## src/rtl/relay_frame_rx_pkg.sv

```systemverilog
`default_nettype none
// ============================================================================
// Module   : relay_frame_rx_pkg
// Purpose  : Relay simulate-mode codes, framer state encoding and a small
//            helper shared by the relay receive front end.
// Revision : 1.0 - initial release
// ============================================================================
package relay_frame_rx_pkg;

    // Relay simulate-mode codes carried on hi_simulate_mod_type.
    localparam logic [2:0] c_TAGSIM_LISTEN = 3'd0;
    localparam logic [2:0] c_TAGSIM_MOD    = 3'd1;
    localparam logic [2:0] c_READER_LISTEN = 3'd2;
    localparam logic [2:0] c_READER_MOD    = 3'd3;
    localparam logic [2:0] c_FAKE_READER   = 3'd4;
    localparam logic [2:0] c_FAKE_TAG      = 3'd5;

    // Framer states.
    typedef enum logic [1:0] {
        RX_IDLE = 2'd0,
        RX_DATA = 2'd1,
        RX_STOP = 2'd2
    } rx_state_t;

    // The test pattern only advances while one of the fake endpoints is active.
    function automatic logic is_fake_mode(input logic [2:0] mode);
        return (mode == c_FAKE_READER) || (mode == c_FAKE_TAG);
    endfunction

endpackage
`default_nettype wire

```

## src/rtl/relay_sym_fifo.sv

```systemverilog
`default_nettype none
// ============================================================================
// Module   : relay_sym_fifo
// Purpose  : First-word fall-through symbol FIFO, depth 2^AW. A push into a
//            full FIFO is accepted only when a pop happens in the same cycle.
// Revision : 1.0 - initial release
// ============================================================================
module relay_sym_fifo #(
    parameter int WIDTH = 4,
    parameter int AW    = 3
) (
    input  logic             clk,
    input  logic             reset,
    input  logic             clear_i,
    input  logic             push_i,
    input  logic [WIDTH-1:0] push_data_i,
    input  logic             ready_i,
    output logic [WIDTH-1:0] data_o,
    output logic             valid_o,
    output logic [AW:0]      level_o,
    output logic             full_o
);

    localparam int         c_DEPTH     = 1 << AW;
    localparam logic [AW:0] c_DEPTH_LVL = (AW+1)'(c_DEPTH);

    logic [WIDTH-1:0] mem_q [c_DEPTH];
    logic [AW:0]      wr_ptr_q, wr_ptr_d;
    logic [AW:0]      rd_ptr_q, rd_ptr_d;
    logic [AW:0]      w_level;
    logic             w_full;
    logic             w_valid;
    logic             w_pop;
    logic             w_push_ok;

    // Occupancy is the free-running pointer difference; the extra MSB
    // distinguishes full from empty.
    assign w_level   = wr_ptr_q - rd_ptr_q;
    assign w_full    = (w_level == c_DEPTH_LVL);
    assign w_valid   = (w_level != '0);
    assign w_pop     = w_valid & ready_i;
    assign w_push_ok = push_i & (~w_full | w_pop);

    // Pointer next-state: clear empties the FIFO regardless of push/pop.
    always_comb begin
        wr_ptr_d = wr_ptr_q;
        rd_ptr_d = rd_ptr_q;
        if (clear_i) begin
            wr_ptr_d = '0;
            rd_ptr_d = '0;
        end else begin
            if (w_pop)     rd_ptr_d = rd_ptr_q + 1'b1;
            if (w_push_ok) wr_ptr_d = wr_ptr_q + 1'b1;
        end
    end

    // Pointer registers.
    always_ff @(posedge clk or posedge reset) begin
        if (reset) begin
            wr_ptr_q <= '0;
            rd_ptr_q <= '0;
        end else begin
            wr_ptr_q <= wr_ptr_d;
            rd_ptr_q <= rd_ptr_d;
        end
    end

    // Storage write; at full with a pop the write lands in the slot being read.
    always_ff @(posedge clk) begin
        if (!clear_i && w_push_ok) begin
            mem_q[wr_ptr_q[AW-1:0]] <= push_data_i;
        end
    end

    // Head word is forced to zero while empty so the output is defined.
    assign data_o  = w_valid ? mem_q[rd_ptr_q[AW-1:0]] : '0;
    assign valid_o = w_valid;
    assign level_o = w_level;
    assign full_o  = w_full;

endmodule
`default_nettype wire

```

## src/rtl/relay_frame_rx.sv

```systemverilog
`default_nettype none
// ============================================================================
// Module   : relay_frame_rx
// Purpose  : Relay line receiver. Picks the live line or a rotating test
//            pattern, samples it on a divided tick, frames start/data/stop
//            symbols and buffers decoded symbols in a FWFT FIFO.
// Revision : 1.0 - initial release
// ============================================================================
module relay_frame_rx
    import relay_frame_rx_pkg::*;
#(
    parameter int                 DIV_BITS  = 4,
    parameter int                 SYM_WIDTH = 4,
    parameter int                 PAT_LEN   = 180,
    parameter logic [PAT_LEN-1:0] PAT_INIT  = 180'h00f0f00f00f00f000f,
    parameter int                 FIFO_AW   = 3
) (
    input  logic                 clk,
    input  logic                 reset,
    input  logic                 data_in,
    input  logic [2:0]           hi_simulate_mod_type,
    input  logic                 test_mode,
    input  logic                 clear,
    output logic [SYM_WIDTH-1:0] out_data,
    output logic                 out_valid,
    input  logic                 out_ready,
    output logic [FIFO_AW:0]     level,
    output logic                 overflow,
    output logic                 frame_err
);

    localparam int                  c_CNT_W   = $clog2(SYM_WIDTH + 1);
    localparam logic [DIV_BITS-1:0] c_TICK_AT = DIV_BITS'(1) << (DIV_BITS - 1);
    localparam logic [c_CNT_W-1:0]  c_LAST    = c_CNT_W'(SYM_WIDTH - 1);

    logic [DIV_BITS-1:0]  div_q;
    logic [PAT_LEN-1:0]   pat_q, pat_d;
    logic [1:0]           sync_q;
    rx_state_t            state_q, state_d;
    logic [c_CNT_W-1:0]   bit_cnt_q, bit_cnt_d;
    logic [SYM_WIDTH-1:0] sym_q, sym_d;
    logic                 push_q, push_d;
    logic                 err_q, err_d;
    logic                 ovf_q, ovf_d;

    logic                 w_tick;
    logic                 w_src;
    logic                 w_full;
    logic                 w_valid;
    logic                 w_pop;

    assign w_tick = (div_q == c_TICK_AT);
    assign w_src  = test_mode ? pat_q[PAT_LEN-1] : sync_q[1];
    assign w_pop  = w_valid & out_ready;

    // Free-running sample divider and line synchroniser; clear leaves both alone.
    always_ff @(posedge clk or posedge reset) begin
        if (reset) begin
            div_q  <= '0;
            sync_q <= '0;
        end else begin
            div_q  <= div_q + 1'b1;
            sync_q <= {sync_q[0], data_in};
        end
    end

    // Test pattern: reload on clear, rotate left on tick in a fake mode.
    always_comb begin
        pat_d = pat_q;
        if (clear) begin
            pat_d = PAT_INIT;
        end else if (w_tick && test_mode && is_fake_mode(hi_simulate_mod_type)) begin
            pat_d = {pat_q[PAT_LEN-2:0], pat_q[PAT_LEN-1]};
        end
    end

    // Framer next-state; push and frame_err are raised for the cycle after STOP.
    always_comb begin
        state_d   = state_q;
        bit_cnt_d = bit_cnt_q;
        sym_d     = sym_q;
        push_d    = 1'b0;
        err_d     = 1'b0;
        if (clear) begin
            state_d   = RX_IDLE;
            bit_cnt_d = '0;
        end else if (w_tick) begin
            case (state_q)
                RX_IDLE: begin
                    if (w_src) begin
                        state_d   = RX_DATA;
                        bit_cnt_d = '0;
                    end
                end
                RX_DATA: begin
                    sym_d     = (sym_q << 1) | SYM_WIDTH'(w_src);
                    bit_cnt_d = bit_cnt_q + 1'b1;
                    if (bit_cnt_q == c_LAST) begin
                        state_d = RX_STOP;
                    end
                end
                RX_STOP: begin
                    if (w_src) begin
                        err_d = 1'b1;
                    end else begin
                        push_d = 1'b1;
                    end
                    state_d = RX_IDLE;
                end
                default: state_d = RX_IDLE;
            endcase
        end
    end

    // Sticky overflow: a push was refused because the FIFO was full.
    always_comb begin
        ovf_d = ovf_q;
        if (clear) begin
            ovf_d = 1'b0;
        end else if (push_q && w_full && !w_pop) begin
            ovf_d = 1'b1;
        end
    end

    // Framer, pattern and status registers.
    always_ff @(posedge clk or posedge reset) begin
        if (reset) begin
            pat_q     <= PAT_INIT;
            state_q   <= RX_IDLE;
            bit_cnt_q <= '0;
            sym_q     <= '0;
            push_q    <= 1'b0;
            err_q     <= 1'b0;
            ovf_q     <= 1'b0;
        end else begin
            pat_q     <= pat_d;
            state_q   <= state_d;
            bit_cnt_q <= bit_cnt_d;
            sym_q     <= sym_d;
            push_q    <= push_d;
            err_q     <= err_d;
            ovf_q     <= ovf_d;
        end
    end

    // sym_q is held in IDLE, so it is still the completed symbol when push_q is high.
    relay_sym_fifo #(
        .WIDTH (SYM_WIDTH),
        .AW    (FIFO_AW)
    ) u_fifo (
        .clk         (clk),
        .reset       (reset),
        .clear_i     (clear),
        .push_i      (push_q),
        .push_data_i (sym_q),
        .ready_i     (out_ready),
        .data_o      (out_data),
        .valid_o     (w_valid),
        .level_o     (level),
        .full_o      (w_full)
    );

    assign out_valid = w_valid;
    assign overflow  = ovf_q;
    assign frame_err = err_q;

endmodule
`default_nettype wire

```

## config.mk

```make
export PLATFORM = asap7
export DESIGN_NAME = relay_frame_rx
export DESIGN_NICKNAME = d
export VERILOG_FILES = /design/src/rtl/relay_frame_rx_pkg.sv /design/src/rtl/relay_sym_fifo.sv /design/src/rtl/relay_frame_rx.sv
export SDC_FILE = /design/constraint.sdc
export NUM_CORES = 1
export LEC_CHECK = 0
export BUFFER_PORTS_ARGS = -buffer_cell BUFx2_ASAP7_75t_R
export CAP_MARGIN = 20
export CELL_PAD_IN_SITES_DETAIL_PLACEMENT = 0
export CELL_PAD_IN_SITES_GLOBAL_PLACEMENT = 1
export CORE_ASPECT_RATIO = 1.1
export CORE_MARGIN = 0.75
export CORE_UTILIZATION = 40
export CORNER = TC
export DETAILED_ROUTE_END_ITERATION = 12
export GPL_TIMING_DRIVEN = 0
export MAX_ROUTING_LAYER = M5
export PLACE_DENSITY_LB_ADDON = 0.1
export SETUP_SLACK_MARGIN = 30.0
export SYNTH_ARGS = -nofsm -noshare
export SYNTH_HDL_FRONTEND = slang
export SYNTH_SLANG_ARGS = --single-unit
```

## constraint.sdc

```tcl
# times in ps, capacitances in fF
create_clock -name clk -period 890 [get_ports clk]
set_clock_uncertainty 15 [all_clocks]
set_input_delay 44.5 -clock clk [delete_from_list [all_inputs] [get_ports clk]]
set_output_delay 44.5 -clock clk [all_outputs]
set_load 5 [all_outputs]
```

==> results.json, run 1 <==
{
  "wirelength_um": 2504,
  "worstSkewPairLatency_ps": 103,
  "synthesis.area_um2": 148.1,
  "drive_above_1_share_pct": 22.17,
  "syn_inst": 809,
  "drtPass1Iterations": 4,
  "yosys.cell_types.count": 39,
  "synthToLayoutAreaGrowth_pct": 17.21,
  "io_pins": 20,
  "dpl.cell_count": 1183,
  "first_global_vias": 7982,
  "synth-seq-cells": 238,
  "stdcell_area_um2": 173.6,
  "clkTransAtPathRegs_ps": 16,
  "max_freq_mhz": 1786,
  "die_h_um": 21.68,
  "power_mw": 0.5793,
  "finalHoldViolations": 0,
  "drv_cap": 0,
  "p_leak_nw": 117.0,
  "start_util_pct": 40.50,
  "yosysSeqAreaShare_pct": 59.01,
  "cts_tree": "done",
  "hpwl_um": 1634,
  "p_per_area_mw_per_mm2": 3336,
  "setup_viol": 0,
  "tightestPinTransition_ps": 181.2,
  "die_w_um": 19.85,
  "gp_congestion": 0.6022,
  "tns_ps": 0,
  "grt_max_degree": 60,
  "grt_busiest_layer": "M2",
  "die_area_um2": 430.4,
  "cts_resized": 0,
  "num_antenna_cells": 0,
  "arrival_ps": 500,
  "ant_nets": 0,
  "grtUsageTotal_pct": 9.399,
  "fillers": 1797,
  "overflow": 0,
  "post-route-util_pct": 47.48,
  "cp.required_ps": 831,
  "avgSynthCellArea_um2": 0.1831,
  "peakVddDrop_mv": 1.126,
  "post_dp_cell_area_um2": 164.1,
  "timing.final.crit_share_pct": 62.91,
  "clock-root-buffer": "BUFx4",
  "grt_util_m3_pct": 14.48,
  "cts.sinks": 238,
  "postCtsSetupBuffers": 0,
  "status": "finished, final reports clean",
  "grt.m4_usage_pct": 1.382,
  "drtIter0Drc": 248,
  "grt_pass1_wl_um": 4115,
  "final_cells": 1253,
  "wl_per_cell_um": 1.998,
  "critPathKind": "reg -> out",
  "worst-r2r-setup-slack_ps": 426,
  "hold_class": "in -> reg",
  "grt_use_m2_pct": 18.01,
  "yosysWarnings": 1,
  "cts_buffer_depth": 3,
  "start_kind": "register",
  "rows": 74,
  "relSlewSlack_pct": 43.37,
  "cp_max_fo": 10,
  "slew_viol_final": 0,
  "fin_nets": 1093,
  "period_needed_ps": 559.9,
  "core-area_um2": 365.8,
  "vias": 8636,
  "avgViaCountPerCell": 6.892,
  "crit_path_end_kind": "primary output",
  "portBuffers": 18,
  "cts_max_level": 1,
  "rsz0062_at_grt": "no",
  "drc": 0,
  "numCtsBuffers": 29
}
==> registers in the layout (all words and copies together), names as in the netlist <==
| register | count |
|---|---|
| u_fifo.rd_ptr_q | 4 |
| pat_q | 180 |
| push_q | 1 |
| div_q | 4 |
| state_q | 2 |
| frame_err | 1 |
| u_fifo.mem_q | 32 |
| u_fifo.wr_ptr_q | 4 |
| bit_cnt_q | 3 |
| overflow | 1 |
| sync_q | 2 |
| sym_q | 4 |
==> stage by stage <==
stage / setup slack [ps] / hold WS (ps)
2_1_floorplan: 370.9 / 19.12
3_3_place_gp: 264.0 / 32.75
3_5_place_dp: 426.5 / 33.02
4_1_cts: 322.8 / 1.682
5_1_grt: 305.3 / 1.980
6_report: 330.1 / 6.461
==> report_power, final <==
part	internal (mW)	switching (mW)	total [mW]
logic	0.0317	0.0558	0.0876
clock network	0.174	0.113	0.287
registers	0.204	0.000477	0.205
total	0.409	0.170	0.579
==> worst max-delay path: stages, from the launching register on <==
cell and delay [ps]:
DFFASRHQNx1 68, BUFx12f 28, INVx1 25, AND2x2 31
FAx1 17, INVx1 21, FAx1 69, OR3x1 46
OR2x2 27, BUFx6f 20, AND3x1 17, BUFx2 27
==> layout by cell type (no fill, tap or decap), types with 3 or more instances in the layout <==
master / netlist / routed
TIEHIx1: 1 / 206
AND2x2: 24 / 24
OAI22x1: 144 / 144
OAI21x1: 6 / 6
NOR2x2: 5 / 5
BUFx24: 0 / 3
BUFx4: 0 / 3
OA211x2: 30 / 30
OR5x1: 3 / 3
BUFx4f: 4 / 4
AND5x1: 3 / 3
OR2x2: 5 / 5
NOR2x1: 6 / 6
AOI21x1: 38 / 38
OR3x1: 13 / 13
BUFx2: 30 / 72
AND3x1: 21 / 21
XOR2x2: 3 / 3
XNOR2x2: 3 / 3
INVx1: 50 / 49
OR4x1: 4 / 4
NAND2x1: 83 / 83
AO21x1: 37 / 37
DFFHQNx1: 32 / 32
OA21x2: 11 / 11
DFFASRHQNx1: 206 / 206
BUFx10: 0 / 4
BUFx3: 26 / 26
BUFx8: 0 / 37
==> final timing paths <==
path                                         start                  to  depth (start not counted)
worst max-delay path            u_fifo.rd_ptr_q[0]         out_data[3]                         11
worst min-delay path                         clear              push_q                          4
worst max register to register  u_fifo.rd_ptr_q[0]  u_fifo.mem_q[5][1]                         12
worst min register to register           sync_q[0]           sync_q[1]                          1
max in group asynchronous                    reset           pat_q[18]                          7
min in group asynchronous                    reset           pat_q[77]                          7
==> cell usage after synthesis (all sizes together) <==
| master | number | area [um^2] |
|---|---|---|
| AO221 | 1 | 0.1458 |
| OR3 | 13 | 1.137 |
| DFFHQN | 32 | 9.331 |
| AOI211 | 2 | 0.3499 |
| XOR2 | 4 | 0.6561 |
| FA | 2 | 0.4082 |
| OR2 | 5 | 0.4374 |
| OAI22 | 144 | 21.00 |
| OAI21 | 6 | 0.6998 |
| OA211 | 30 | 3.499 |
| NAND2 | 85 | 7.552 |
| AOI21 | 38 | 4.432 |
| OR5 | 3 | 0.3499 |
| DFFASRHQN | 206 | 78.09 |
| TIEHI | 1 | 0.04374 |
| BUF | 64 | 5.745 |
| NAND3 | 1 | 0.1604 |
| AND2 | 25 | 2.245 |
| AND5 | 3 | 0.3499 |
| OR4 | 4 | 0.4082 |
| OA21 | 11 | 1.123 |
| AO211 | 1 | 0.2333 |
| NOR2 | 11 | 1.254 |
| NOR3 | 1 | 0.2916 |
| AO21 | 37 | 3.237 |
| XNOR2 | 3 | 0.4811 |
| INV | 51 | 2.245 |
| AND4 | 2 | 0.2041 |
| AND3 | 23 | 2.041 |
==> routing by layer <==
metal	wire length, um	vias up
M4	125	52
M2	1041	5149
M1	-	3182
M7	0	-
M5	55	0
M6	0	0
M3	1282	253
==> cell families after synthesis <==
logic type                 Yosys count  synth area share (%)
other                                1               0.02952
AOI/OAI and AO/OA                  270                 23.43
DFF                                238                 59.01
buffers and inverters              115                 5.393
and+or+nand+nor                    176                 11.09
adders and majority gates            2                0.2756
xor gates and xnor gates             7                0.7676
==> layout make-up <==
cell class	count	area, um^2	area share, %
buffer	64	5.745	3.308
clock buffer	52	8.179	4.710
clock inverter	2	0.1750	0.1008
inverter	51	2.318	1.335
multi-input combinational	455	52.69	30.34
sequential	238	87.42	50.34
tap	148	4.316	2.485
tie	206	9.010	5.189
timing repair buffer	37	3.791	2.183
==> repair_timing <==
| action | CTS | global route |
|---|---|---|
| setup endpoints to repair | 0 | 0 |
| endpoints found under the hold margin | 177 | 3 |
| hold buffers | 15 | 1 |
Power figures use the tool's default switching activity.
==> run 2, diff against run 1 <==
- ABC_AREA: not set -> 1
- clock period: 890 -> 500 ps (I/O delays scaled with it)
==> run 2 against run 1 <==
  * Worst setup slack worse by 320 ps
  * Synthesized area rose by 3.6%
  * Design area increased by 4.3%
  * Utilization is 0.51 points higher
  * Hold slack worse by 0.38 ps
  * Sequential power rose by 86%
  * First-iteration DRC count shrank 21%
  * Die area up 3.3%
  * Synthesized cell count rose by 20%
  * Critical path type unchanged
==> results.json, run 2 <==
{
  "peakVddDrop_mv": 2.716,
  "drtPass1Iterations": 4,
  "tightestPinTransition_ps": 193.5,
  "arrival_ps": 447,
  "hpwl_um": 1723,
  "critPathKind": "reg -> out",
  "final_cells": 1438,
  "yosysSeqAreaShare_pct": 56.96,
  "synth_top_area_share_pct": 50.88,
  "slowest_delay_ps": 59,
  "wl_m3_um": 1306,
  "yosys.cell_types.count": 36,
  "timing.final.crit_share_pct": 97.36,
  "wirelength_um": 2651,
  "drc": 0,
  "rows": 75,
  "fin_hold_ws_ps": 6.082,
  "gp_congestion": 0.5618,
  "wl_per_cell_um": 1.844,
  "status": "finished, final reports clean",
  "ys.flop_type": "DFFASRHQNx1",
  "synthesis.area_um2": 153.5,
  "synthArstFlopShare_pct": 86.55,
  "setup_viol": 0,
  "grtUsageTotal_pct": 9.682,
  "die_w_um": 20.18,
  "p_leak_nw": 118.9,
  "die_h_um": 22.04,
  "synth_area_leaders": "DFFASRHQNx1 (51%), AO22x1 (13%), INVx1 (6.1%)",
  "max_freq_mhz": 2054,
  "m4_length_um": 123,
  "hold_class": "in -> async",
  "numCtsBuffers": 29,
  "synthToLayoutAreaGrowth_pct": 17.95,
  "dpl.cell_count": 1343,
  "regMostFlops": "pat_q",
  "start_kind": "register",
  "fin_nets": 1278,
  "cts_buffer_depth": 3,
  "slowest_stage": "DFFASRHQNx1",
  "synth_area_leader_cell": "DFFASRHQNx1",
  "clkTransAtPathRegs_ps": 16,
  "clock-root-buffer": "BUFx4",
  "period_needed_ps": 486.8,
  "rsz0062_at_grt": "yes",
  "avgViaCountPerCell": 6.435,
  "power_mw": 1.209,
  "core-area_um2": 377.3,
  "cp_max_fo": 5,
  "multi_input_area_um2": 51.82,
  "cts_tree": "done",
  "syn_inst": 969,
  "grt_pass1_wl_um": 4354,
  "top_layer_used": "M5",
  "ant_nets": 0,
  "tns_ps": 0,
  "cts_max_level": 1,
  "num_antenna_cells": 0,
  "vias": 9254,
  "fillers": 1978,
  "finalHoldViolations": 0,
  "worstSkewPairLatency_ps": 101,
  "crit_chain": "BUFx6f -> BUFx12f -> NOR2x2 -> FAx1 -> INVx1 -> FAx1 -> INVx1 -> OAI21x1 -> NOR2x1 -> NAND2x1 -> NOR2x2 -> NOR2x1 -> OA21x2 -> BUFx6f",
  "avgSynthCellArea_um2": 0.1584,
  "yosysWarnings": 1,
  "drive_above_1_share_pct": 17.31,
  "wl_m2_um": 1161,
  "mostFrequentLayoutCell": "INVx1",
  "io_pins": 20,
  "portBuffers": 17,
  "synth-seq-cells": 238,
  "ys_top_cells_by_count": "INVx1 (214), DFFASRHQNx1 (206), AO22x1 (149)",
  "largest_reg_flops": 180,
  "final_cell_mix": "INVx1 (210), DFFASRHQNx1 (206), TIEHIx1 (206)",
  "cts.sinks": 238,
  "grt_max_degree": 75,
  "relSlewSlack_pct": 39.55,
  "drtIter0Drc": 196,
  "overflow": 0,
  "slew_viol_final": 0,
  "start_util_pct": 40.68,
  "crit_path_end_kind": "primary output",
  "stdcell_area_um2": 181.0,
  "post_dp_cell_area_um2": 169.4,
  "drv_cap": 0,
  "first_global_vias": 8585,
  "die_area_um2": 444.8,
  "yosysMostFrequentCell": "INVx1",
  "seq_area_um2": 87.42,
  "cp.required_ps": 460,
  "p_per_area_mw_per_mm2": 6678
}
## run 2: cell count changes in the layout (fill, tap and decap cells not counted), moves of 14 or more
cell	delta
AO21x1	+14
AOI21x1	-25
INVx1	+161
OA211x2	-30
NAND2x1	-34
OAI22x1	-142
OAI21x1	+32
BUFx2	+27
NAND3x1	+20
NOR2x1	+14
AO22x1	+149
## run 2: stage by stage
stage	utilization [%]	worst slack, ps
2_1_floorplan	-	-39.69
3_3_place_gp	44.67	-105.8
3_5_place_dp	44.92	-4.770
4_1_cts	47.85	0.4508
5_1_grt	47.99	-13.19
6_report	47.99	13.19
## run 2: timing repair
action | CTS | global route
hold buffers | 28 | 0
endpoints found under the setup margin | 43 | 12
pin swaps | 6 | 7
hold endpoints to repair | 128 | 0
setup buffers | 9 | 6
## run 2: cell families (layout without fill, tap and decap cells)
kind of cell	count (synthesis)	in the layout	synth area share [%]
AO/OA/AOI/OAI	277	277	21.76
XOR/XNOR	9	9	0.9594
adder cells (fa/ha/maj)	2	2	0.2660
buffers and inverters	280	394	9.404
flip-flops	238	238	56.96
other	1	206	0.02850
AND/OR/NAND/NOR	162	162	10.62
## run 2: worst max-delay path, delay by kind of cell (launching register included)
family          cells  cell delay (ps)
buf+inv             5               95
flops               1               59
compound gates      2               34
fa+ha+maj           2               76
simple gates        5               80
## run 2: worst paths after layout
path	from	to	slack, ps	cells past startpoint
setup / recovery	u_fifo.rd_ptr_q[0]	out_data[2]	13	14
hold / removal	reset	pat_q[148]	6	7
setup reg to reg	u_fifo.rd_ptr_q[0]	u_fifo.mem_q[0][1]	55	17
hold reg to reg	sync_q[0]	sync_q[1]	32	1
max in group asynchronous	reset	pat_q[43]	337	7
min in group clk	hi_simulate_mod_type[1]	pat_q[51]	10	8
## run 2: report_power, final
part           leakage [nW]  total, mW  switching [mW]  internal, mW
Combinational          71.3      0.351           0.196         0.154
Clock                  9.98      0.476           0.196         0.280
Sequential             37.7      0.382         0.00581         0.376
## run 2: layout make-up
cell class / instances / share of cell area (%)
Sequential cell: 238 / 48.29
Multi-Input combinational cell: 450 / 28.62
Inverter: 223 / 5.549
Tie cell: 206 / 4.977
Clock buffer: 52 / 4.204
Timing Repair Buffer: 62 / 3.246
Buffer: 57 / 2.698
Tap cell: 150 / 2.416
## run 2: per-layer routing
layer / vias up / track usage (%)
M7: - / -
M4: 52 / 1.277
M3: 225 / 14.78
M1: 3547 / -
M6: 0 / -
M5: 0 / 1.601
M2: 5430 / 18.80
==> run 3, diff against run 2 <==
--- a/config.mk
+++ b/config.mk
@@ -23,2 +23,4 @@
 export SYNTH_HDL_FRONTEND = slang
+export SYNTH_HIERARCHICAL = 1
+export SYNTH_MINIMUM_KEEP_SIZE = 0
 export SYNTH_SLANG_ARGS = --single-unit
--- a/constraint.sdc
+++ b/constraint.sdc
@@ -5,2 +5,2 @@
 set_output_delay 25 -clock clk [all_outputs]
-set_load 5 [all_outputs]
+set_load 2 [all_outputs]
==> run 3 against run 2 <==
  * Register-to-register slack gained 52 ps
  * Via count grew 21%
  * Combinational power shrank 46%
  * Utilization shrank 2.1 points
  * Clock power shrank 3%
  * Critical endpoint is now out_valid
  * Sequential cell count is the same
  * Non-clock buffer count grew 12
  * Highest routed layer unchanged
  * Routed wire length grew 22%
  * Cell count grew 23%
  * Critical path type unchanged
  * Fmax grew 20%
  * Hold slack gained 0.26 ps
==> results.json, run 3 <==
{
  "die_h_um": 24.18,
  "cp.required_ps": 460,
  "largest_reg_flops": 180,
  "ys_top_cells_by_count": "DFFASRHQNx1 (206), NOR2x1 (195), INVx1 (170)",
  "io_pins": 20,
  "num_antenna_cells": 0,
  "crit_path_end_kind": "primary output",
  "slowest_stage": "DFFASRHQNx1",
  "start_kind": "register",
  "clock-root-buffer": "BUFx8",
  "finalHoldViolations": 0,
  "die_w_um": 22.12,
  "synth-seq-cells": 238,
  "grtUsageTotal_pct": 9.831,
  "rsz0062_at_grt": "no",
  "crit_chain": "NAND2x2 -> FAx1 -> XOR2x2 -> NOR2x2 -> NAND2x1 -> BUFx2",
  "ys.flop_type": "DFFASRHQNx1",
  "synthesis.area_um2": 187.1,
  "vias": 11160,
  "drtIter0Drc": 208,
  "drtPass1Iterations": 2,
  "start_util_pct": 40.58,
  "avgSynthCellArea_um2": 0.1411,
  "relSlewSlack_pct": 33.48,
  "portBuffers": 17,
  "gp_congestion": 0.5767,
  "post_dp_cell_area_um2": 203.5,
  "slowest_delay_ps": 86,
  "p_per_area_mw_per_mm2": 4906,
  "synthToLayoutAreaGrowth_pct": 13.21,
  "tightestPinTransition_ps": 212.9,
  "worst-path-buf-inv": 1,
  "period_needed_ps": 407.0,
  "postCtsSetupBuffers": 0,
  "synth_top_area_share_pct": 41.74,
  "dpl.cell_count": 1716,
  "timing.final.crit_share_pct": 81.39,
  "p_leak_nw": 159.6,
  "cts_max_level": 1,
  "critPathTopFamily": "flip-flops",
  "wirelength_um": 3244,
  "regMostFlops": "pat_q",
  "grt_max_degree": 60,
  "peakVddDrop_mv": 4.041,
  "ant_nets": 0,
  "first_global_vias": 10650,
  "tns_ps": 0,
  "final_cell_mix": "DFFASRHQNx1 (206), TIEHIx1 (206), NOR2x1 (195)",
  "fin_nets": 1599,
  "hold_class": "in -> reg",
  "stdcell_area_um2": 211.8,
  "slew_viol_final": 0,
  "drc": 0,
  "drv_cap": 0,
  "synth_area_leaders": "DFFASRHQNx1 (42%), OAI21x1 (9.5%), NOR2x1 (9.1%)",
  "critPathKind": "reg -> out",
  "die_area_um2": 534.9,
  "cts_hold_buf": 21,
  "yosys.cell_types.count": 33,
  "cts_buffer_depth": 3,
  "yosysMostFrequentCell": "DFFASRHQNx1",
  "cp_max_fo": 6,
  "wl_per_cell_um": 1.838,
  "overflow": 0,
  "grt_pass1_wl_um": 5347,
  "avgViaCountPerCell": 6.322,
  "setup_viol": 0,
  "drive_above_1_share_pct": 12.88,
  "core-area_um2": 461.1,
  "worstSkewPairLatency_ps": 86,
  "final_cells": 1765,
  "rows": 83,
  "hpwl_um": 2219,
  "cts_tree": "done",
  "synthArstFlopShare_pct": 86.55,
  "syn_inst": 1326,
  "arrival_ps": 367,
  "yosysSeqAreaShare_pct": 46.73,
  "status": "finished, final reports clean",
  "yosysWarnings": 33,
  "max_freq_mhz": 2457,
  "numCtsBuffers": 16,
  "synth_area_leader_cell": "DFFASRHQNx1",
  "cts.sinks": 238,
  "cts_resized": 0,
  "clkTransAtPathRegs_ps": 15
}
## run 3: layout make-up
| class | instances | area, um^2 |
|---|---|---|
| Timing Repair Buffer | 41 | 4.082 |
| Tap cell | 166 | 4.841 |
| Tie cell | 206 | 9.010 |
| Fill cell | 2449 | 249.3 |
| Clock buffer | 24 | 5.861 |
| Inverter | 178 | 8.004 |
| Clock inverter | 4 | 0.9331 |
| Buffer | 90 | 9.244 |
| Multi-Input combinational cell | 818 | 82.41 |
| Sequential cell | 238 | 87.42 |
## run 3: path summary, 6_finish.rpt
check                                    from                  to  slack (ps)  cells after the start
max                        u_fifo/wr_ptr_q[0]           out_valid          93                      6
min                                 out_ready  u_fifo/wr_ptr_q[3]           6                      6
max reg2reg                u_fifo/wr_ptr_q[0]  u_fifo/mem_q[6][3]         107                     10
min reg2reg                         sync_q[0]           sync_q[1]          33                      1
max in group asynchronous               reset           pat_q[31]         307                      7
min in group asynchronous               reset  u_fifo/rd_ptr_q[0]          14                      6
## run 3: power breakdown
group / leakage [nW] / internal, mW / switching [mW]
combinational: 112 / 0.0662 / 0.124
clock: 9.70 / 0.249 / 0.215
sequential: 38.0 / 0.379 / 0.00594
total: 160 / 0.695 / 0.344
## run 3: per-layer routing
| metal | share of wire [%] | global-route usage [%] | up-vias | wire [um] |
|---|---|---|---|---|
| M1 | - | - | 4467 | - |
| M2 | 41 | 17.73 | 6422 | 1334 |
| M3 | 53 | 16.47 | 239 | 1721 |
| M4 | 4.3 | 1.120 | 31 | 139 |
| M5 | 1.5 | 1.244 | 0 | 48 |
| M6 | 0 | - | 0 | 0 |
| M7 | 0 | - | - | 0 |
## run 3: logic make-up (layout without fill, tap and decap cells)
family / Yosys count / after routing / share of synthesized area [%]
AO/OA/AOI/OAI: 308 / 308 / 17.68
buffers and inverters: 268 / 337 / 9.180
adder cells (fa/ha/maj): 1 / 1 / 0.1091
XOR/XNOR: 14 / 14 / 1.208
other: 2 / 206 / 0.04676
flip-flops: 238 / 238 / 46.73
AND/OR/NAND/NOR: 495 / 495 / 25.05
## run 3: per-stage QoR
stage / hold slack (ps) / setup WS (ps) / utilization, % / total power, mW
2_1_floorplan: -0.3761 / 62.70 / - / 0.5474
3_3_place_gp: 15.38 / -123.7 / 43.84 / 0.5788
3_5_place_dp: 15.85 / 103.8 / 44.13 / 0.5825
4_1_cts: 3.120 / 88.74 / 45.94 / 1.052
5_1_grt: 6.446 / 77.69 / 45.94 / 1.079
6_report: 6.346 / 93.04 / 45.94 / 1.039
## run 3: worst reg2reg max path, delay by kind of cell, from the launching register on
kind,cells,stage delay (ps)
AND/OR/NAND/NOR,5,125
flip-flops,1,86
AO/OA/AOI/OAI,2,48
buffers and inverters,1,41
XOR/XNOR,1,41
adder cells (fa/ha/maj),1,31
